This design was run with modified .lib files in place of the original ASAP7 PDK's. Gate delays, capacitances and power were changed (see the excerpt below), so these are not the results of the original ASAP7. The PDK's .lef, .gds and wire RC files are unchanged.

--- src/rtl/crc_pkg.sv ---
// Shared constants and types for the CRC-32 FCS insertion block.
package crc_pkg;

  localparam int unsigned DATA_WIDTH = 32;
  localparam int unsigned CRC_WIDTH  = 32;
  localparam logic [31:0] CRC_INIT   = 32'hFFFF_FFFF;
  // Reflected form of 0x04C11DB7; bytes enter LSB first.
  localparam logic [31:0] CRC_POLY   = 32'hEDB8_8320;

  typedef enum logic [1:0] {StIdle, StData, StTail} fcs_state_t;

  typedef struct packed {
    logic [DATA_WIDTH-1:0]   data_word;
    logic [DATA_WIDTH/8-1:0] data_valid;
    logic                    last;
  } crc_word_t;

endpackage

--- src/rtl/crc32.sv ---
// Combinational CRC-32 update over the enabled bytes of one word, byte 0 first.
module crc32 #(
  parameter int unsigned DATA_WIDTH = 32,
  parameter int unsigned CRC_WIDTH  = 32
) (
  input  logic [DATA_WIDTH-1:0]   i_data,
  input  logic [DATA_WIDTH/8-1:0] i_data_valid,
  input  logic [CRC_WIDTH-1:0]    i_crc_state,
  output logic [CRC_WIDTH-1:0]    o_crc
);

  always_comb begin
    logic [CRC_WIDTH-1:0] c;
    c = i_crc_state;
    for (int b = 0; b < int'(DATA_WIDTH / 8); b++) begin
      if (i_data_valid[b]) begin
        c = c ^ CRC_WIDTH'(i_data[8*b +: 8]);
        for (int k = 0; k < 8; k++) begin
          c = c[0] ? ((c >> 1) ^ CRC_WIDTH'(crc_pkg::CRC_POLY)) : (c >> 1);
        end
      end
    end
    o_crc = c;
  end

endmodule

--- src/rtl/crc32_fcs_ctrl.sv ---
// AXI-Stream FCS inserter: forwards frame beats through one register stage and
// appends the inverted CRC-32, packing it into spare lanes of the last beat.
module crc32_fcs_ctrl
  import crc_pkg::*;
#(
  parameter int unsigned DATA_WIDTH = 32,
  parameter int unsigned CRC_WIDTH  = 32
) (
  input  logic                    i_clk,
  input  logic                    i_reset_n,
  input  logic [DATA_WIDTH-1:0]   s_axis_tdata,
  input  logic [DATA_WIDTH/8-1:0] s_axis_tkeep,
  input  logic                    s_axis_tvalid,
  input  logic                    s_axis_tlast,
  output logic                    s_axis_tready,
  output logic [DATA_WIDTH-1:0]   m_axis_tdata,
  output logic [DATA_WIDTH/8-1:0] m_axis_tkeep,
  output logic                    m_axis_tvalid,
  output logic                    m_axis_tlast,
  input  logic                    m_axis_tready,
  output logic                    o_keep_err
);

  localparam int unsigned KEEP_WIDTH = DATA_WIDTH / 8;

  fcs_state_t                state_q;
  logic [CRC_WIDTH-1:0]      crc_q;
  logic [CRC_WIDTH-1:0]      crc_next;
  logic [CRC_WIDTH-1:0]      fcs;
  logic                      ready_en_q;
  logic                      tail_out_q;
  logic [DATA_WIDTH-1:0]     tail_data_q;
  logic [KEEP_WIDTH-1:0]     tail_keep_q;
  logic [2*DATA_WIDTH-1:0]   merged;
  logic                      keep_legal;
  logic                      s_acc;
  logic                      m_cons;
  crc_word_t                 beat;

  always_comb begin
    keep_legal = (s_axis_tkeep == 4'b1111) ||
                 (s_axis_tlast && (s_axis_tkeep inside {4'b0001, 4'b0011, 4'b0111}));
    beat.data_word = s_axis_tdata;
    beat.last      = s_axis_tlast;
    if (keep_legal) begin
      beat.data_valid = s_axis_tkeep;
    end else if (s_axis_tlast && (s_axis_tkeep == 4'b0000)) begin
      beat.data_valid = 4'b0001;
    end else begin
      beat.data_valid = 4'b1111;
    end
  end

  crc32 #(
    .DATA_WIDTH (DATA_WIDTH),
    .CRC_WIDTH  (CRC_WIDTH)
  ) u_crc32 (
    .i_data       (beat.data_word),
    .i_data_valid (beat.data_valid),
    .i_crc_state  (crc_q),
    .o_crc        (crc_next)
  );

  assign fcs = ~crc_next;

  // Low word is the last output beat, high word the tail beat.
  always_comb begin
    case (beat.data_valid)
      4'b0001: merged = {24'h0, fcs, beat.data_word[7:0]};
      4'b0011: merged = {16'h0, fcs, beat.data_word[15:0]};
      4'b0111: merged = {8'h0, fcs, beat.data_word[23:0]};
      default: merged = {fcs, beat.data_word};
    endcase
  end

  // Once the tail beat itself sits in the output register, a consuming cycle
  // frees the register for the next frame's first beat.
  assign s_axis_tready = ready_en_q && ((state_q != StTail) || tail_out_q) &&
                         (!m_axis_tvalid || m_axis_tready);
  assign s_acc  = s_axis_tvalid && s_axis_tready;
  assign m_cons = m_axis_tvalid && m_axis_tready;

  always_ff @(posedge i_clk or negedge i_reset_n) begin
    if (!i_reset_n) begin
      state_q       <= StIdle;
      crc_q         <= CRC_INIT;
      ready_en_q    <= 1'b0;
      tail_out_q    <= 1'b0;
      tail_data_q   <= '0;
      tail_keep_q   <= '0;
      m_axis_tdata  <= '0;
      m_axis_tkeep  <= '0;
      m_axis_tvalid <= 1'b0;
      m_axis_tlast  <= 1'b0;
      o_keep_err    <= 1'b0;
    end else begin
      ready_en_q <= 1'b1;
      o_keep_err <= s_acc && !keep_legal;
      if (s_acc) begin
        m_axis_tvalid <= 1'b1;
        m_axis_tkeep  <= '1;
        m_axis_tlast  <= 1'b0;
        tail_out_q    <= 1'b0;
        if (beat.last) begin
          crc_q        <= CRC_INIT;
          m_axis_tdata <= merged[DATA_WIDTH-1:0];
          tail_data_q  <= merged[2*DATA_WIDTH-1:DATA_WIDTH];
          tail_keep_q  <= beat.data_valid;
          state_q      <= StTail;
        end else begin
          crc_q        <= crc_next;
          m_axis_tdata <= beat.data_word;
          state_q      <= StData;
        end
      end else if ((state_q == StTail) && !tail_out_q && (!m_axis_tvalid || m_axis_tready)) begin
        m_axis_tvalid <= 1'b1;
        m_axis_tdata  <= tail_data_q;
        m_axis_tkeep  <= tail_keep_q;
        m_axis_tlast  <= 1'b1;
        tail_out_q    <= 1'b1;
      end else if (m_cons) begin
        m_axis_tvalid <= 1'b0;
        if ((state_q == StTail) && tail_out_q) begin
          state_q    <= StIdle;
          tail_out_q <= 1'b0;
        end
      end
    end
  end

endmodule

--- config.mk ---
export PLATFORM = asap7
export DESIGN_NAME = crc32_fcs_ctrl
export DESIGN_NICKNAME = d
export VERILOG_FILES = /design/src/rtl/crc_pkg.sv /design/src/rtl/crc32.sv /design/src/rtl/crc32_fcs_ctrl.sv
export SDC_FILE = /design/constraint.sdc
export NUM_CORES = 1
export LEC_CHECK = 0
export ABC_AREA = 1
export BUFFER_PORTS_ARGS = -buffer_cell BUFx2_ASAP7_75t_R
export CAP_MARGIN = 10
export CORE_ASPECT_RATIO = 0.8
export CORE_MARGIN = 1
export CORE_UTILIZATION = 40
export CORNER = WC
export DETAILED_ROUTE_END_ITERATION = 10
export HOLD_SLACK_MARGIN = 2.0
export PLACE_DENSITY = 0.57
export SYNTH_ARGS = -nofsm -noshare
export SYNTH_HDL_FRONTEND = slang
export SYNTH_SLANG_ARGS = --single-unit
export WC_NLDM_LIB_FILES = /design/modified/asap7sc7p5t_AO_RVT_SS_nldm_211120.lib /design/modified/asap7sc7p5t_INVBUF_RVT_SS_nldm_220122.lib /design/modified/asap7sc7p5t_OA_RVT_SS_nldm_211120.lib /design/modified/asap7sc7p5t_SIMPLE_RVT_SS_nldm_211120.lib /design/modified/asap7sc7p5t_SEQ_RVT_SS_nldm_220123.lib
--- constraint.sdc ---
# times in ps, capacitances in fF
create_clock -name i_clk -period 900 [get_ports i_clk]
set_input_delay 0 -clock i_clk [delete_from_list [all_inputs] [get_ports i_clk]]
set_output_delay 0 -clock i_clk [all_outputs]
set_load 0.5 [all_outputs]
--- asap7_excerpts/config.mk ---
# From asap7/config.mk (excerpt)
# The design's config.mk overrides what is set with ?=.
export DONT_USE_CELLS          = *x1p*_ASAP7* *xp*_ASAP7*
export DONT_USE_CELLS          += SDF* ICG*
export IO_PLACER_H             ?= M4
export IO_PLACER_V             ?= M5
export MIN_ROUTING_LAYER       ?= M2
export MIN_CLK_ROUTING_LAYER   ?= M4
export MAX_ROUTING_LAYER       ?= M7
--- asap7_excerpts/tech.lef ---
# From asap7/lef/asap7_tech_1x_201209.lef (excerpt)
LAYER M2
  TYPE ROUTING ;
  DIRECTION HORIZONTAL ;
  WIDTH 0.018 ;
  PITCH 0.045 0.036 ;
END M2
LAYER M3
  TYPE ROUTING ;
  DIRECTION VERTICAL ;
  PITCH 0.036 ;
  WIDTH 0.018 ;
END M3
LAYER M4
  TYPE ROUTING ;
  DIRECTION HORIZONTAL ;
  PITCH 0.048 ;
  WIDTH 0.024 ;
END M4
LAYER M5
  TYPE ROUTING ;
  DIRECTION VERTICAL ;
  PITCH 0.048 ;
  WIDTH 0.024 ;
END M5
LAYER M6
  TYPE ROUTING ;
  DIRECTION HORIZONTAL ;
  PITCH 0.064 ;
  WIDTH 0.032 ;
END M6
LAYER M7
  TYPE ROUTING ;
  DIRECTION VERTICAL ;
  PITCH 0.064 ;
  WIDTH 0.032 ;
  TYPE ROUTING ;
  DIRECTION VERTICAL ;
END M7
# From asap7/lef/asap7sc7p5t_28_R_1x_220121a.lef (excerpt)
SITE asap7sc7p5t
  CLASS CORE ;
  SIZE 0.054 BY 0.270 ;
END asap7sc7p5t
--- asap7_excerpts/setRC.tcl ---
# From asap7/setRC.tcl (excerpt)
# Resistance in kohm and capacitance in fF, per um of wire. Final timing uses extracted values instead.
set_layer_rc -layer M2 -resistance 4.62311E-02 -capacitance 1.84542E-01
set_layer_rc -layer M3 -resistance 3.63251E-02 -capacitance 1.53955E-01
set_layer_rc -layer M4 -resistance 2.03083E-02 -capacitance 1.89434E-01
set_layer_rc -layer M5 -resistance 1.93005E-02 -capacitance 1.71593E-01
set_layer_rc -layer M6 -resistance 1.18619E-02 -capacitance 1.76146E-01
set_layer_rc -layer M7 -resistance 1.25311E-02 -capacitance 1.47030E-01
set_wire_rc -signal -resistance 3.23151E-02 -capacitance 1.73323E-01
set_wire_rc -clock -resistance 5.13971E-02 -capacitance 1.44549E-01
--- asap7_excerpts/modified/cells.lib ---
/* modified .lib (not the original values) */
/* Excerpt of the modified library that the flow read. It holds, for a selection of cell families,
   the type with the most total area after synthesis of run 1. Some cells of the worst setup path
   after layout of run 1 are included. Some of that path's arcs have their delay table, with only
   the index points near the path's slews and loads. Where several tables fit an arc's edges, the
   slowest sets its delay; tables that set no delay on this path are left out. Further tables are
   examples, with their first few index points only. All files have the units and conditions of the
   first. Everything else is left out. */
/* /design/modified/asap7sc7p5t_AO_RVT_SS_nldm_211120.lib (modified) */
library (asap7sc7p5t_AO_RVT_SS_nldm_211120) {
  delay_model : table_lookup;
  capacitive_load_unit (1,ff);
  leakage_power_unit : "1pW";
  time_unit : "1ps";
  voltage_unit : "1V";
  input_threshold_pct_fall : 50;
  input_threshold_pct_rise : 50;
  nom_voltage : 0.63;
  output_threshold_pct_fall : 50;
  output_threshold_pct_rise : 50;
  slew_lower_threshold_pct_fall : 10;
  slew_lower_threshold_pct_rise : 10;
  slew_upper_threshold_pct_fall : 90;
  slew_upper_threshold_pct_rise : 90;
  lu_table_template (delay_template_7x7_x1) {
    variable_1 : input_net_transition;
    variable_2 : total_output_net_capacitance;
  }
  cell (AOI21x1_ASAP7_75t_R) {
    area : 0.11664;
    leakage_power () {
      value : 3183.44;
    }
    pin (Y) {
      direction : output;
      function : "(!A1 * !B) + (!A2 * !B)";
      timing () {
        related_pin : "B";
        timing_sense : negative_unate;
        timing_type : combinational;
        when : "(A1 * !A2)";
        cell_fall (delay_template_7x7_x1) {
          index_1 ("20, 40, 80");
          index_2 ("2.88, 5.76, 11.52");
          values ( \
            "21.7108, 31.9202, 52.1898", \
            "28.957, 39.5047, 59.5668", \
            "39.8068, 53.4092, 74.3644" \
          );
        }
      }
    }
    pin (A1) {
      direction : input;
      capacitance : 0.905916;
    }
    pin (A2) {
      direction : input;
      capacitance : 0.77911;
    }
    pin (B) {
      direction : input;
      capacitance : 0.938388;
    }
  }
}
/* /design/modified/asap7sc7p5t_INVBUF_RVT_SS_nldm_220122.lib (modified) */
library (asap7sc7p5t_INVBUF_RVT_SS_nldm_211120) {
  lu_table_template (delay_template_7x7_x1) {
    variable_1 : input_net_transition;
    variable_2 : total_output_net_capacitance;
  }
  cell (BUFx2_ASAP7_75t_R) {
    area : 0.0729;
    leakage_power () {
      value : 3055.16;
    }
    pin (Y) {
      direction : output;
      function : "A";
      timing () {
        related_pin : "A";
        timing_sense : positive_unate;
        timing_type : combinational;
        cell_rise (delay_template_7x7_x1) {
          index_1 ("5, 10, 20");
          index_2 ("1.44, 2.88, 5.76");
          values ( \
            "18.5494, 22.5756, 29.9177", \
            "19.9912, 24.0355, 31.302", \
            "22.7217, 26.7295, 34.0783" \
          );
        }
      }
    }
    pin (A) {
      direction : input;
      capacitance : 0.41533;
    }
  }
  cell (INVx1_ASAP7_75t_R) {
    area : 0.04374;
    leakage_power () {
      value : 1202.17;
    }
    pin (Y) {
      direction : output;
      function : "!A";
    }
    pin (A) {
      direction : input;
      capacitance : 0.491951;
    }
  }
  cell (INVx2_ASAP7_75t_R) {
    area : 0.05832;
    pin (Y) {
      direction : output;
      function : "!A";
      timing () {
        related_pin : "A";
        timing_sense : negative_unate;
        timing_type : combinational;
        cell_fall (delay_template_7x7_x1) {
          index_1 ("20, 40, 80");
          index_2 ("1.44, 2.88");
          values ( \
            "12.1622, 16.1241", \
            "16.4038, 21.9193", \
            "22.1439, 29.9817" \
          );
        }
      }
    }
    pin (A) {
      direction : input;
      capacitance : 0.942956;
    }
  }
}
/* /design/modified/asap7sc7p5t_OA_RVT_SS_nldm_211120.lib (modified) */
library (asap7sc7p5t_OA_RVT_SS_nldm_211120) {
  lu_table_template (delay_template_7x7_x1) {
    variable_1 : input_net_transition;
    variable_2 : total_output_net_capacitance;
  }
  power_lut_template (power_template_7x7_x1) {
    variable_1 : input_transition_time;
    variable_2 : total_output_net_capacitance;
  }
  cell (OAI21x1_ASAP7_75t_R) {
    area : 0.11664;
    leakage_power () {
      value : 1851.93;
    }
    pin (Y) {
      direction : output;
      function : "(!A1 * !A2) + (!B)";
      timing () {
        related_pin : "B";
        timing_sense : negative_unate;
        timing_type : combinational;
        when : "(!A1 * A2)";
        cell_fall (delay_template_7x7_x1) {
          index_1 ("40, 80, 160");
          index_2 ("0.72, 1.44");
          values ( \
            "15.5055, 18.6857", \
            "20.3561, 24.7797", \
            "27.1016, 32.9953" \
          );
        }
      }
      internal_power () {
        related_pin : "B";
        when : "(!A1 * A2)";
        rise_power (power_template_7x7_x1) {
          index_1 ("5, 10, 20");
          index_2 ("0.72, 1.44, 2.88");
          values ( \
            "0.346216, 0.350548, 0.354349", \
            "0.340062, 0.344385, 0.350514", \
            "0.331763, 0.337586, 0.34167" \
          );
        }
      }
    }
    pin (A1) {
      direction : input;
      capacitance : 0.781462;
    }
    pin (A2) {
      direction : input;
      capacitance : 0.664519;
    }
    pin (B) {
      direction : input;
      capacitance : 0.887346;
    }
  }
}
/* /design/modified/asap7sc7p5t_SIMPLE_RVT_SS_nldm_211120.lib (modified) */
library (asap7sc7p5t_SIMPLE_RVT_SS_nldm_211120) {
  lu_table_template (delay_template_7x7_x1) {
    variable_1 : input_net_transition;
    variable_2 : total_output_net_capacitance;
  }
  power_lut_template (power_template_7x7_x1) {
    variable_1 : input_transition_time;
    variable_2 : total_output_net_capacitance;
  }
  cell (AND2x2_ASAP7_75t_R) {
    area : 0.08748;
    leakage_power () {
      value : 4223.32;
    }
    pin (Y) {
      direction : output;
      function : "(A * B)";
      timing () {
        related_pin : "B";
        timing_sense : positive_unate;
        timing_type : combinational;
        cell_fall (delay_template_7x7_x1) {
          index_1 ("5, 10, 20, 40");
          index_2 ("1.44, 2.88");
          values ( \
            "23.0687, 26.8862", \
            "24.4081, 28.2176", \
            "27.304, 31.1116", \
            "33.1369, 36.8748" \
          );
        }
      }
    }
    pin (A) {
      direction : input;
      capacitance : 0.375897;
    }
    pin (B) {
      direction : input;
      capacitance : 0.411926;
    }
  }
  cell (NAND2x1_ASAP7_75t_R) {
    area : 0.08748;
    leakage_power () {
      value : 1060.7;
    }
    pin (Y) {
      direction : output;
      function : "(!A) + (!B)";
      timing () {
        related_pin : "A";
        timing_sense : negative_unate;
        timing_type : combinational;
        cell_rise (delay_template_7x7_x1) {
          index_1 ("20, 40");
          index_2 ("1.44, 2.88, 5.76");
          values ( \
            "19.5942, 26.9349, 41.4451", \
            "25.3835, 32.8516, 47.0752" \
          );
        }
      }
    }
    pin (A) {
      direction : input;
      capacitance : 0.943397;
    }
    pin (B) {
      direction : input;
      capacitance : 0.942933;
    }
  }
  cell (NOR2x1_ASAP7_75t_R) {
    area : 0.08748;
    leakage_power () {
      value : 2096.42;
    }
    pin (Y) {
      direction : output;
      function : "(!A * !B)";
      timing () {
        related_pin : "B";
        timing_sense : negative_unate;
        timing_type : combinational;
        cell_rise (delay_template_7x7_x1) {
          index_1 ("5, 10, 20, 40");
          index_2 ("5.76, 11.52");
          values ( \
            "31.159, 56.7711", \
            "32.1565, 57.8958", \
            "34.2953, 59.8426", \
            "38.7212, 64.349" \
          );
        }
      }
      internal_power () {
        related_pin : "B";
        rise_power (power_template_7x7_x1) {
          index_1 ("5, 10, 20");
          index_2 ("0.72, 1.44");
          values ( \
            "0.239944, 0.243436", \
            "0.233511, 0.2377", \
            "0.228321, 0.231729" \
          );
        }
      }
    }
    pin (A) {
      direction : input;
      capacitance : 0.846185;
    }
    pin (B) {
      direction : input;
      capacitance : 0.860089;
    }
  }
  cell (OR3x1_ASAP7_75t_R) {
    area : 0.08748;
    leakage_power () {
      value : 1357.97;
    }
    pin (Y) {
      direction : output;
      function : "(A) + (B) + (C)";
      timing () {
        related_pin : "A";
        timing_sense : positive_unate;
        timing_type : combinational;
        cell_rise (delay_template_7x7_x1) {
          index_1 ("5, 10, 20");
          index_2 ("0.72, 1.44");
          values ( \
            "14.0531, 17.6132", \
            "15.3271, 18.9047", \
            "17.8678, 21.4264" \
          );
        }
      }
    }
    pin (A) {
      direction : input;
      capacitance : 0.52172;
    }
    pin (B) {
      direction : input;
      capacitance : 0.485358;
    }
    pin (C) {
      direction : input;
      capacitance : 0.485853;
    }
  }
  cell (TIEHIx1_ASAP7_75t_R) {
    area : 0.04374;
    leakage_power () {
      value : 1.86206;
    }
    pin (H) {
      direction : output;
      function : "1";
    }
  }
  cell (XOR2x2_ASAP7_75t_R) {
    area : 0.16038;
    leakage_power () {
      value : 6253.91;
    }
    pin (Y) {
      direction : output;
      function : "(A * !B) + (!A * B)";
      timing () {
        related_pin : "A";
        timing_sense : positive_unate;
        timing_type : combinational;
        when : "!B";
        cell_rise (delay_template_7x7_x1) {
          index_1 ("5, 10");
          index_2 ("1.44, 2.88, 5.76");
          values ( \
            "32.0726, 38.0008, 48.2149", \
            "33.4868, 39.4023, 49.6092" \
          );
        }
      }
    }
    pin (A) {
      direction : input;
      capacitance : 0.745584;
    }
    pin (B) {
      direction : input;
      capacitance : 0.793017;
    }
  }
}
/* /design/modified/asap7sc7p5t_SEQ_RVT_SS_nldm_220123.lib (modified) */
library (asap7sc7p5t_SEQ_RVT_SS_nldm_220123) {
  lu_table_template (delay_template_7x7) {
    variable_1 : input_net_transition;
    variable_2 : total_output_net_capacitance;
  }
  power_lut_template (passive_power_template_7x1) {
    variable_1 : input_transition_time;
  }
  cell (DFFASRHQNx1_ASAP7_75t_R) {
    area : 0.37908;
    leakage_power () {
      value : 6086.67;
    }
    pin (QN) {
      direction : output;
      function : "IQN";
      timing () {
        related_pin : "CLK";
        timing_sense : non_unate;
        timing_type : rising_edge;
        cell_fall (delay_template_7x7) {
          index_1 ("10, 20, 40");
          index_2 ("2.88, 5.76, 11.52");
          values ( \
            "89.8875, 107.343, 135.14", \
            "93.0181, 110.481, 138.261", \
            "98.8949, 116.346, 144.156" \
          );
        }
      }
    }
    pin (CLK) {
      direction : input;
      capacitance : 0.321147;
      internal_power () {
        when : "(!D * !RESETN * !SETN * !QN)";
        rise_power (passive_power_template_7x1) {
          index_1 ("5, 10, 20");
          values ( \
            "0.220759, 0.219124, 0.216534" \
          );
        }
      }
    }
    pin (D) {
      direction : input;
      capacitance : 0.39058;
    }
    pin (RESETN) {
      direction : input;
      capacitance : 0.520979;
    }
    pin (SETN) {
      direction : input;
      capacitance : 0.759543;
    }
    ff (IQN,IQNN) {
      clear : "!SETN";
      clocked_on : "CLK";
      next_state : "!D";
      preset : "!RESETN";
    }
  }
}
The following results are with the modified .lib, not the original.
# Yosys cells after proc, flatten, opt, wreduce, memory -nomap -nowiden
# Cells that the tools add are included.
# op_classes
n_eq_ne	10
mux	59
n_bitwise	37
n_reduce_logical	26
# ops
op	count
2-to-1 mux 32 bit	40
NOT 13 -> 14 bit	32
one-hot mux 64 bit (3 select lines)	1
XOR 32 x 8 -> 32 bit	4
NOT 32 bit	1
2-to-1 mux 4 bit	4
logical AND 1 bit	10
2-to-1 mux 2 bit	5
2-to-1 mux 1 bit	9
nonzero test 3 bit	3
equality test 4 x 1 -> 1 bit (second input constant)	2
equality test 4 x 2 -> 1 bit (second input constant)	2
equality test 4 x 3 -> 1 bit (second input constant)	2
nonzero test 2 bit	3
equality test 4 bit (second input constant)	1
logical NOT 4 bit	1
inequality test 2 bit (second input constant)	2
AND reduction 2 bit	2
logical NOT 1 bit	3
logical OR 1 bit	3
AND reduction 3 bit	1
equality test 2 bit (second input constant)	1
# word_totals
ff_bits	111
in_bits	41

# Depth between registers and ports, before layout
# Gate-level depths: netlist of run 1.
# logic_depth
depth_word	76
depth_mapped	32

# By module
# Synthesis of run 1 repeated with hierarchy kept, for this count alone.
# unflattened
cells_unflattened	2027
area_unflattened_um2	233.951
# by_module_without_submodules
module	instances	cells_each	area_each_um2
crc32	1	1295	137.037
crc32_fcs_ctrl	1	732	96.913

# Least setup slack after synthesis of run 1
# Ideal clock, no wire load.
# synth_timing
path_type	reg-to-reg
startpoint	register crc_q[0]
endpoint	register tail_data_q[6]
setup_ps	27.0
arrival_ps	714.4
required_ps	873.0
setup_slack_ps	158.6
path_stages_with_launch	29
path_buffers	1
period_less_slack_ps	741.4
path_cell_list	DFFASRHQNx1 INVx2 NOR2x1 NOR2x2 AOI21x1 OAI21x1 INVx2 OAI21x1 NAND2x2 NOR2x2 NOR2x1 AND2x2 OAI21x1 NOR2x1 NOR2x2 OAI21x1 NAND2x2 NOR2x1 NOR2x1 OAI21x1 OAI21x1 NOR2x1 OAI21x1 NAND2x2 XOR2x1 OR2x2 NAND2x1 OA21x2 BUFx6f
# synth_between
elab_chain_cells	54
# synth_rtl
element	line_no	rtl
start: declaration	crc32_fcs_ctrl.sv:27	logic [CRC_WIDTH-1:0] crc_q;
start signal: assignment	crc32_fcs_ctrl.sv:111	crc_q <= crc_next;
XOR 32 x 8 -> 32 bit	crc32.sv:17	c = c ^ CRC_WIDTH'(i_data[8*b +: 8]);
2-to-1 mux 32 bit	crc32.sv:19	c = c[0] ? ((c >> 1) ^ CRC_WIDTH'(crc_pkg::CRC_POLY)) : (c >> 1);
2-to-1 mux 32 bit or NOT 13 -> 14 bit (tied branches) (4 in series)	--	
2-to-1 mux 32 bit	crc32.sv:19	
2-to-1 mux 32 bit or NOT 13 -> 14 bit (tied branches)	--	
NOT 13 -> 14 bit (no line) or 2-to-1 mux 32 bit (tied branches)	--	
2-to-1 mux 32 bit or NOT 13 -> 14 bit (tied branches)	--	
2-to-1 mux 32 bit *	crc32.sv:16	if (i_data_valid[b]) begin
(+34 left out)	--	
NOT 13 -> 14 bit (no line) or 2-to-1 mux 32 bit (tied branches)	--	
2-to-1 mux 32 bit or NOT 13 -> 14 bit (tied branches)	--	
NOT 13 -> 14 bit (no line) or 2-to-1 mux 32 bit (tied branches)	--	
2-to-1 mux 32 bit or NOT 13 -> 14 bit (tied branches) (2 in series)	--	
2-to-1 mux 32 bit	crc32.sv:19	
2-to-1 mux 32 bit *	crc32.sv:16	
NOT 32 bit *	crc32_fcs_ctrl.sv:64	assign fcs = ~crc_next;
one-hot mux 64 bit (3 select lines) *	crc32_fcs_ctrl.sv:68	case (beat.data_valid)
end signal: assignment	crc32_fcs_ctrl.sv:107	tail_data_q <= merged[2*DATA_WIDTH-1:DATA_WIDTH];
end: declaration	crc32_fcs_ctrl.sv:32	logic [DATA_WIDTH-1:0] tail_data_q;
# Every way passes the cells marked *; elsewhere a longest branch is shown, timed or not.
# A chain may end at the register's enable or synchronous reset.

# Worst setup path in the final report of run 1
# layout_timing
startpoint	register crc_q[0]
endpoint	register tail_data_q[11]
# layout_between
elab_chain_cells	54
# layout_rtl
element	line_no
XOR 32 x 8 -> 32 bit	crc32.sv:17
2-to-1 mux 32 bit	crc32.sv:19
2-to-1 mux 32 bit or NOT 13 -> 14 bit (tied branches) (2 in series)	--
NOT 13 -> 14 bit (no line) or 2-to-1 mux 32 bit (tied branches)	--
2-to-1 mux 32 bit or NOT 13 -> 14 bit (tied branches) (4 in series)	--
2-to-1 mux 32 bit	crc32.sv:19
2-to-1 mux 32 bit *	crc32.sv:16
XOR 32 x 8 -> 32 bit (tied with other cells)	crc32.sv:17
(+34 left out)	--
2-to-1 mux 32 bit or NOT 13 -> 14 bit (tied branches)	--
NOT 13 -> 14 bit (no line) or 2-to-1 mux 32 bit (tied branches)	--
2-to-1 mux 32 bit	crc32.sv:19
NOT 13 -> 14 bit (no line) or 2-to-1 mux 32 bit (tied branches)	--
2-to-1 mux 32 bit	crc32.sv:19
2-to-1 mux 32 bit *	crc32.sv:16
NOT 32 bit *	crc32_fcs_ctrl.sv:64
one-hot mux 64 bit (3 select lines) *	crc32_fcs_ctrl.sv:68
# Marked as above.

# Use of the excerpt's cells after synthesis of run 1
# synth_cells_by_type
cell_type	count	total_area_um2
DFFASRHQNx1	111	42.078
OAI21x1	268	31.260
NOR2x1	331	28.956
XOR2x2	128	20.529
NAND2x1	122	10.673
AOI21x1	82	9.564
INVx1	216	9.448
BUFx2	74	5.395
AND2x2	35	3.062
OR3x1	19	1.662
INVx2	25	1.458
TIEHIx1	1	0.044
types not in the excerpt (26)	383	48.085
all cells	1795	212.212

# Cell delays on the worst setup path of the routed design of run 1
# With extracted wires. A load is pins plus wire; the timer also models wire resistance, so a delay can differ from the table's value at that load.
# layout_launch
path_type	reg-to-reg
launch_clk_at_ps	59.2
# layout_arcs
cell_type	arc	edges	wire_delay_in_ps	input_slew_ps	load_fF	cell_delay_ps
DFFASRHQNx1	CLK -> QN	rise -> fall	0.0	21.0	3.75	98.5
INVx2	A -> Y	fall -> rise	0.1	59.5	1.79	23.1
NOR2x1	B -> Y	rise -> fall	0.1	27.8	2.60	19.4
NOR2x2	A -> Y	fall -> rise	0.2	25.4	10.95	34.3
AOI21x1	B -> Y	rise -> fall	0.7	62.4	4.61	42.0
OAI21x1	A2 -> Y	fall -> rise	0.9	51.6	2.03	25.1
INVx2	A -> Y	rise -> fall	0.1	35.0	1.65	16.1
OAI21x1	A2 -> Y	fall -> rise	0.1	16.4	4.25	29.2
NAND2x2	B -> Y	rise -> fall	0.9	54.0	8.53	31.3
NOR2x2	B -> Y	fall -> rise	0.6	42.7	2.22	17.2
NOR2x1	B -> Y	rise -> fall	0.1	21.5	1.28	13.2
AND2x2	B -> Y	fall -> fall	0.1	19.2	0.78	25.3
(+6 left out)	--	--	--	--	--	--
NOR2x1	B -> Y	rise -> fall	0.1	31.1	0.96	13.8
NOR2x1	B -> Y	fall -> rise	0.1	13.7	10.59	52.3
OAI21x1	B -> Y	rise -> fall	4.0	115.9	1.02	25.5
NAND2x1	A -> Y	fall -> rise	0.1	27.6	5.68	42.7
NOR2x1	B -> Y	rise -> fall	1.1	73.8	1.70	25.0
OAI21x1	A1 -> Y	fall -> rise	0.1	25.1	1.88	20.9
NAND2x1	B -> Y	rise -> fall	0.1	29.0	5.33	28.7
NOR2x1	A -> Y	fall -> rise	1.6	45.8	1.75	21.6
NOR2x1	B -> Y	rise -> fall	0.1	25.2	4.69	25.7
OAI21x1	A2 -> Y	fall -> rise	0.7	44.4	1.15	19.6
OAI21x1	A2 -> Y	rise -> fall	0.2	25.1	1.04	12.7
INVx2	A -> Y	fall -> rise	0.1	17.7	0.50	10.0
# layout_capture
arrival_ps	908.3
required_ps	933.2
setup_slack_ps	24.9

The following results are with the modified .lib, not the original.
==> flow_summary.json, run 1 <==
{
  "setup_violations": 0,
  "yosysSeqAreaShare": 0.198,
  "r2r_end": "tail_data_q[11]",
  "detailedPlacementHpwl_mm": 5.29,
  "synthCells": 1795,
  "arrival_ps": 908,
  "grtUsageTotal": 0.124,
  "drive_above_1_share": 0.232,
  "fin_skew_ps": 4.82,
  "report.final.slew_viol_count": 0,
  "grt_first_pass_wirelength_mm": 9.25,
  "synth.area.top_cells": "DFFASRHQNx1 20%, OAI21x1 15%, NOR2x1 14%",
  "nNetsFinal": 1997,
  "clock_sink_count": 111,
  "drtAntennaViolNets": 0,
  "horizontal_extent_of_the_die_um": 27.8,
  "cts-root-buf": "BUFx8",
  "final_min_period_over_clock_period": 0.972,
  "synth-adder-area-share": 0,
  "layout.cells.most_common_list": "331 x NOR2x1, 268 x OAI21x1, 211 x INVx1",
  "cts_post_setup_buffers_inserted": 0,
  "cp_slowest_cell": "DFFASRHQNx1",
  "synth_compound_area_frac": 0.298,
  "antenna_cells_inserted": 0,
  "area_growth_pct": 7.58,
  "cell_type_with_the_largest_total_area_after_synthesis": "DFFASRHQNx1",
  "synth.avg_cell_area_um2": 0.118,
  "timing.hold.ws_ps": 4.31,
  "synth_xor_area_frac": 0.114,
  "clock_tree.htree_level_count": 3,
  "globalplace.congestion": 0.644,
  "floorplan.initialDensity": 0.402,
  "drc": 0,
  "first_global_vias": 14147,
  "slowest_delay_ps": 99,
  "drt-vias-per-instance": 7.78,
  "flip_flop_and_latch_count_after_synthesis": 111,
  "synth_comb_area_leader": "simple AND/OR/NAND/NOR gates",
  "tightest_slew_ps": 259,
  "regToRegSetupSlack_ps": 25,
  "timing.fmax_ghz": 1.14,
  "yosys_warnings": 1,
  "cp.buffers_inverters": 4,
  "numCtsBuffers": 9,
  "cts_tree": "built",
  "crit_type": "reg -> reg",
  "timing_hold_violations_final": 0,
  "clk_pin_slew_worst_paths_ps": 21,
  "drt_pass1_iterations": 4,
  "worstPathMaxFanout": 10,
  "wl_per_cell_um": 3.03,
  "end_kind": "register",
  "setup_tns_ps": 0,
  "finalCriticalPeriod_ps": 875,
  "cp.depth": 29,
  "setup.worst_path.end": "tail_data_q[11]",
  "maxSlewHeadroom": 0.192,
  "fillCellCount": 2809,
  "pin_count_of_the_biggest_net_entering_global_routing": 57,
  "io_pins": 81,
  "cpLargestDelayFamily": "simple AND/OR/NAND/NOR gates",
  "synthSimpleGateAreaFrac": 0.308,
  "synthesis.area_um2": 212,
  "fp.dieH_um": 22.6,
  "total_m3_wirelength_after_detailed_routing_mm": 2.95,
  "final_core_utilization": 0.433,
  "worstSkewPairLatency_ps": 59,
  "critPathLaunchType": "register",
  "routedLengthm2_mm": 2.67,
  "outcome": "completed",
  "worst_ep_required_ps": 933,
  "gr-total-overflow": 0,
  "depth_of_the_worst_register_to_register_path": 29,
  "first_iter_violations": 338,
  "drt-total-wl_mm": 6.51,
  "rr_startpoint": "crc_q[0]",
  "fraction_of_registers_with_async_set_reset": 1.00,
  "grt_setup_unrepaired": "false",
  "dr_total_vias": 16728,
  "cts.path.max_buffers": 2,
  "wl_m4_um": 812,
  "yosys_most_used_dff": "DFFASRHQNx1",
  "layout_commonest_cell": "NOR2x1",
  "core.rowCount": 76,
  "timing.max_cap.violations": 0,
  "post_synth_num_cell_types": 38,
  "fp.dieArea_um2": 627,
  "netlist.area_leader.share": 0.198,
  "io_buffer_count": 80,
  "holdCritPathClass": "in -> reg",
  "design.core.area_um2": 527,
  "critical_path.startpoint": "crc_q[0]"
}
==> layer usage <==
metal / share of wire / vias up / GRT usage
M1: - / 6051 / -
M2: 0.41 / 9456 / 0.319
M3: 0.45 / 1131 / 0.229
M4: 0.12 / 88 / 0.0426
M5: 0.013 / 2 / 0.0131
M6: 0 / 0 / 0
M7: 0 / - / 0
==> kinds of logic (layout without fill, tap and decap cells) <==
family | Yosys count | in the layout
other | 1 | 112
DFF | 111 | 111
AOI/OAI and AO/OA | 545 | 545
buffers and inverters | 326 | 379
and+or+nand+nor | 662 | 662
xor gates and xnor gates | 150 | 150
==> layout make-up <==
type / instances / area (µm²) / share of cell area
multi-input cells: 1357 / 153 / 0.669
flip-flops and latches: 111 / 42.1 / 0.184
inverters: 243 / 11.1 / 0.0488
repair buffers: 122 / 9.48 / 0.0415
well taps: 191 / 5.57 / 0.0244
tie cells: 112 / 4.90 / 0.0215
clock buffers: 10 / 1.75 / 0.00766
clock inverters: 4 / 0.554 / 0.00243
==> through the flow <==
step | std cells | area (µm²) | setup slack, ps
floorplan | 1906 | 217 | 159
global route | 2150 | 228 | 0.232
CTS | 2149 | 228 | 31.1
finish | 2150 | 228 | 24.9
global placement | 2117 | 225 | 33.3
detailed placement | 2117 | 225 | 33.9
==> flip-flops by register name, indices dropped and copies added (netlist names), 2 cells and up <==
name	flops
crc_q	32
m_axis_tdata	32
m_axis_tkeep	4
state_q	2
tail_data_q	32
tail_keep_q	4
==> repair_timing <==
action | CTS | global route
gates resized for setup | 0 | 1
endpoints found under the setup margin | 0 | 9
hold buffers | 18 | 1
endpoints found under the hold margin | 46 | 2
==> synthesized netlist by cell type, types with 2 or more instances <==
| library cell | instances |
|---|---|
| OR2x2 | 7 |
| AOI211x1 | 6 |
| AND3x1 | 17 |
| AO21x1 | 74 |
| BUFx3 | 6 |
| XOR2x2 | 128 |
| AOI21x1 | 82 |
| OAI22x1 | 34 |
| AOI22x1 | 14 |
| NAND2x2 | 14 |
| INVx2 | 25 |
| NAND2x1 | 122 |
| OA22x2 | 5 |
| OA21x2 | 30 |
| NAND3x1 | 3 |
| OA211x2 | 11 |
| NOR2x2 | 41 |
| AND2x2 | 35 |
| INVx1 | 216 |
| AO32x1 | 10 |
| XOR2x1 | 7 |
| AND4x1 | 21 |
| NOR2x1 | 331 |
| OAI21x1 | 268 |
| DFFASRHQNx1 | 111 |
| BUFx2 | 74 |
| AO221x1 | 10 |
| XNOR2x1 | 2 |
| INVx3 | 2 |
| XNOR2x2 | 13 |
| NOR3x1 | 51 |
| OR3x1 | 19 |
==> how the worst min path moves through the flow <==
stage	start	to	slack (ps)	cells past startpoint
after floorplan	i_reset_n	crc_q[0]	-36	0
after CTS	s_axis_tvalid	m_axis_tdata[5]	2	3
after detailed placement	m_axis_tready	m_axis_tvalid	32	4
final	s_axis_tdata[4]	m_axis_tdata[4]	4	3
after global placement	m_axis_tready	m_axis_tvalid	32	4
after global routing	s_axis_tdata[4]	m_axis_tdata[4]	3	3
==> tightest hold or removal path: stages <==
cell    delay (ps)
BUFx2           22
AO32x1          35
AO21x1          25
Power of run 1 is left out: the tool's default activity adds up to more than one toggle a clock period on the data nets, which glitch-free logic cannot reach.
==> run 2, diff against run 1 <==
Clock period 900 ps to 1110 ps, I/O delays scaled along.
The following results are with the modified .lib, not the original.
==> flow_summary.json, run 2 (synthesis results as in run 1) <==
{
  "critPathLaunchType": "register",
  "regArea_um2": 42.1,
  "dr_total_vias": 16892,
  "grt_setup_unrepaired": "false",
  "wl_m4_um": 770,
  "gr-total-overflow": 0,
  "drt_pass1_iterations": 4,
  "nNetsFinal": 1997,
  "drt-total-wl_mm": 6.55,
  "arrival_ps": 922,
  "total_m3_wirelength_after_detailed_routing_mm": 3.01,
  "clock_sink_count": 111,
  "pin_count_of_the_biggest_net_entering_global_routing": 70,
  "r2r_end": "tail_data_q[11]",
  "drive_above_1_share": 0.232,
  "routedLengthm2_mm": 2.69,
  "globalplace.congestion": 0.623,
  "tightest_slew_ps": 218,
  "slowest_delay_ps": 94,
  "multi_input_gate_area_um2": 153,
  "fillCellCount": 2766,
  "io_buffer_count": 80,
  "fp.dieArea_um2": 627,
  "holdCritPathClass": "in -> reg",
  "cts_tree": "built",
  "detailedPlacementHpwl_mm": 5.29,
  "cts.path.max_buffers": 2,
  "grtUsageTotal": 0.124,
  "fin_skew_ps": 4.10,
  "outcome": "completed",
  "final_min_period_over_clock_period": 0.800,
  "setup_tns_ps": 0,
  "first_iter_violations": 338,
  "holdCritStartpoint": "s_axis_tdata[4]",
  "layout_top_registers": "crc_q: 32 flops, m_axis_tdata: 32 flops, tail_data_q: 32 flops",
  "end_kind": "register",
  "crit_type": "reg -> reg",
  "timing_hold_violations_final": 0,
  "area_growth_pct": 7.52,
  "setup_violations": 0,
  "worstPathMaxFanout": 8,
  "layout_commonest_cell": "NOR2x1",
  "core.rowCount": 76,
  "cpMostUsedCell": "NOR2x1",
  "clock_tree.htree_level_count": 3,
  "clk_pin_slew_worst_paths_ps": 20,
  "grt_first_pass_wirelength_mm": 9.29,
  "depth_of_the_worst_register_to_register_path": 28,
  "cts-root-buf": "BUFx8",
  "holdPathEnd": "m_axis_tdata[4]",
  "layout.cells.most_common_list": "331 x NOR2x1, 268 x OAI21x1, 211 x INVx1",
  "holdBufCountCts": 25,
  "worstSkewPairLatency_ps": 59,
  "timing.fmax_ghz": 1.13,
  "design.core.area_um2": 527,
  "worst_ep_required_ps": 1144,
  "fp.dieH_um": 22.6,
  "min_delay_path_depth": 3,
  "wl_per_cell_um": 3.05,
  "drc": 0,
  "io_pins": 81,
  "drtAntennaViolNets": 0,
  "regToRegSetupSlack_ps": 222,
  "cp_slowest_cell": "DFFASRHQNx1",
  "horizontal_extent_of_the_die_um": 27.8,
  "first_global_vias": 14235,
  "numCtsBuffers": 9,
  "report.final.slew_viol_count": 0,
  "antenna_cells_inserted": 0,
  "floorplan.initialDensity": 0.402,
  "cts_post_setup_buffers_inserted": 0,
  "rr_startpoint": "crc_q[6]",
  "maxSlewHeadroom": 0.319,
  "postCtsResizedCells": 0,
  "finalCriticalPeriod_ps": 888,
  "drt-vias-per-instance": 7.85,
  "timing.max_cap.violations": 0
}
-- run 2: layout make-up --
| type | count | share of cell area |
|---|---|---|
| tie | 112 | 0.0215 |
| multi-input combinational | 1357 | 0.670 |
| sequential | 111 | 0.184 |
| inverter | 243 | 0.0488 |
| tap | 191 | 0.0244 |
| clock inverter | 3 | 0.000958 |
| timing repair buffer | 122 | 0.0404 |
| clock buffer | 12 | 0.00997 |
-- run 2: per-stage QoR --
step                hold WS (ps)  area, µm²  cells  setup WS (ps)  utilization
detailed placement          30.5        224   2111            214        0.424
finish                      6.49        228   2151            222        0.433
CTS                         4.00        228   2151            241        0.433
global route                3.18        228   2151            194        0.433
global placement            30.5        224   2111            226        0.424
floorplan                  -36.4        217   1906            369            -
-- run 2: worst max-delay path by stage --
stage                                 end  cells past startpoint         start
after floorplan            tail_data_q[6]                     28      crc_q[0]
after global placement    tail_data_q[11]                     28  s_axis_tlast
after detailed placement  tail_data_q[11]                     28  s_axis_tlast
after CTS                 tail_data_q[11]                     27      crc_q[9]
after global routing      tail_data_q[11]                     29      crc_q[7]
final                     tail_data_q[11]                     28      crc_q[6]
-- run 2: per-layer routing --
layer / vias to the layer above / track usage / part of all wire
M1: 6050 / - / -
M2: 9604 / 0.317 / 0.41
M3: 1161 / 0.234 / 0.46
M4: 75 / 0.0434 / 0.12
M5: 2 / 0.0117 / 0.011
M6: 0 / 0 / 0
M7: - / 0 / 0
-- run 2: critical path: cells and delay by family (launching register included) --
| family | cells | cell delay [ps] |
|---|---|---|
| AO/OA/AOI/OAI | 7 | 139 |
| XOR/XNOR | 2 | 124 |
| buffers and inverters | 4 | 80 |
| flip-flops | 1 | 94 |
| AND/OR/NAND/NOR | 15 | 410 |
Power of run 2 is left out for the same reason.
==> run 3, diff against run 2 <==
Clock period 1110 ps to 830 ps, I/O delays scaled along.
The following results are with the modified .lib, not the original.
==> flow_summary.json, run 3 (synthesis results as in run 1) <==
{
  "holdCritPathClass": "in -> async",
  "worst_ep_required_ps": 863,
  "finalCriticalPeriod_ps": 807,
  "grtUsageTotal": 0.125,
  "regArea_um2": 42.1,
  "wl_per_cell_um": 2.99,
  "first_global_vias": 14484,
  "final_min_period_over_clock_period": 0.972,
  "multi_input_gate_area_um2": 154,
  "detailedPlacementHpwl_mm": 5.35,
  "drive_above_1_share": 0.265,
  "clock_sink_count": 111,
  "grt_first_pass_wirelength_mm": 9.32,
  "horizontal_extent_of_the_die_um": 27.8,
  "critPathLaunchType": "register",
  "nNetsFinal": 2061,
  "cpLargestDelayFamily": "simple AND/OR/NAND/NOR gates",
  "drt-total-wl_mm": 6.62,
  "design.core.area_um2": 527,
  "grt_setup_unrepaired": "true",
  "antenna_cells_inserted": 0,
  "outcome": "completed",
  "cpMostUsedCell": "NOR2x1",
  "post_layout_nonfiller_instances": 2215,
  "io_buffer_count": 80,
  "report.final.slew_viol_count": 0,
  "worstSkewPairLatency_ps": 59,
  "first_iter_violations": 272,
  "layout.cells.most_common_list": "321 x NOR2x1, 268 x OAI21x1, 210 x INVx1",
  "clk_pin_slew_worst_paths_ps": 21,
  "cp_slowest_cell": "DFFASRHQNx1",
  "area_growth_pct": 10.9,
  "cp.buffers_inverters": 4,
  "core.rowCount": 76,
  "arrival_ps": 840,
  "crit_type": "reg -> reg",
  "timing_hold_violations_final": 0,
  "cts-root-buf": "BUFx8",
  "pin_count_of_the_biggest_net_entering_global_routing": 65,
  "timing.hold.ws_ps": 2.72,
  "end_kind": "register",
  "drc": 0,
  "timing.fmax_ghz": 1.24,
  "layout_commonest_cell": "NOR2x1",
  "clock_tree.htree_level_count": 3,
  "drt-vias-per-instance": 7.75,
  "dr_total_vias": 17160,
  "globalplace.congestion": 0.627,
  "layout_top_registers": "crc_q: 32 flops, m_axis_tdata: 32 flops, tail_data_q: 32 flops",
  "gr-total-overflow": 0,
  "io_pins": 81,
  "setup_tns_ps": 0,
  "fp.dieArea_um2": 627,
  "floorplan.initialDensity": 0.402,
  "setup_violations": 0,
  "timing.max_cap.violations": 0,
  "critical_path.startpoint": "crc_q[6]",
  "slowest_delay_ps": 89,
  "cts_tree": "built",
  "cts.path.max_buffers": 2,
  "number_of_placed_instances_taps_included": 2153,
  "worstPathMaxFanout": 7,
  "numCtsBuffers": 9,
  "fp.dieH_um": 22.6,
  "drt_pass1_iterations": 4,
  "tightest_slew_ps": 202,
  "fillCellCount": 2833,
  "maxSlewHeadroom": 0.369,
  "rr_startpoint": "crc_q[6]",
  "fin_skew_ps": 3.75,
  "drtAntennaViolNets": 0
}
==> run 3: cell count changes in the layout (fill, tap and decap cells not counted), sizes merged <==
cell,before,now
NAND2,136,137
INV,246,247
BUF,134,195
CKINVDC,0,1
==> run 3: area by class of cell <==
class / instances / share of cell area
Multi-Input combinational cell: 1358 / 0.654
Sequential cell: 111 / 0.179
Timing Repair Buffer: 185 / 0.0649
Inverter: 243 / 0.0474
Tap cell: 191 / 0.0237
Tie cell: 112 / 0.0208
Clock buffer: 10 / 0.00743
Clock inverter: 5 / 0.00291
==> run 3: worst reg2reg max path: stages (launching register included) <==
cell	delay [ps]
DFFASRHQNx1	89
INVx1	31
NOR2x1	15
NOR2x1	30
NOR2x2	30
OAI21x1	17
INVx1	21
OAI21x1	26
AOI21x1	30
NOR2x1	40
XNOR2x2	70
NOR2x1	12
OAI21x1	25
INVx1	34
NOR3x1	20
OAI21x1	16
NAND2x1	13
OAI21x1	29
NOR2x1	30
OAI21x1	22
NAND2x2	22
NOR2x1	23
OAI21x1	23
NAND2x1	29
NOR2x1	21
NOR2x1	16
BUFx3	25
OA22x2	23
==> run 3: path summary, 6_finish.rpt <==
path | to | slack [ps] | depth (start not counted)
max | crc_q[19] | 23 | 27
min | m_axis_tdata[10] | 3 | 3
max reg2reg | crc_q[19] | 23 | 27
min reg2reg | tail_keep_q[0] | 64 | 1
max in group asynchronous | crc_q[30] | 634 | 4
min in group i_clk | m_axis_tdata[5] | 5 | 3
==> run 3: per-layer routing <==
layer  global-route usage  vias up  wire [µm]
M1                      -     6180          -
M2                  0.321     9739       2660
M3                  0.235     1156       3030
M4                 0.0404       85        829
M5                 0.0127        0         90
M6                      0        0          0
M7                      0        -          0
==> run 3: timing repair <==
item,4_1_cts,5_1_grt
setup endpoints to repair,3,45
setup buffers,2,25
gates resized for setup,0,19
hold buffers,19,0
pin swaps,0,11
endpoints found under the hold margin,65,0
gates cloned,0,1
==> run 3: metrics by stage <==
stage	setup WS [ps]	area [µm²]	utilization
4_1_cts	0.440	232	0.440
6_report	23.0	235	0.446
3_5_place_dp	0.561	228	0.432
2_1_floorplan	88.6	217	-
3_3_place_gp	6.45	228	0.432
5_1_grt	-4.10	235	0.446
Power of run 3 is left out for the same reason.
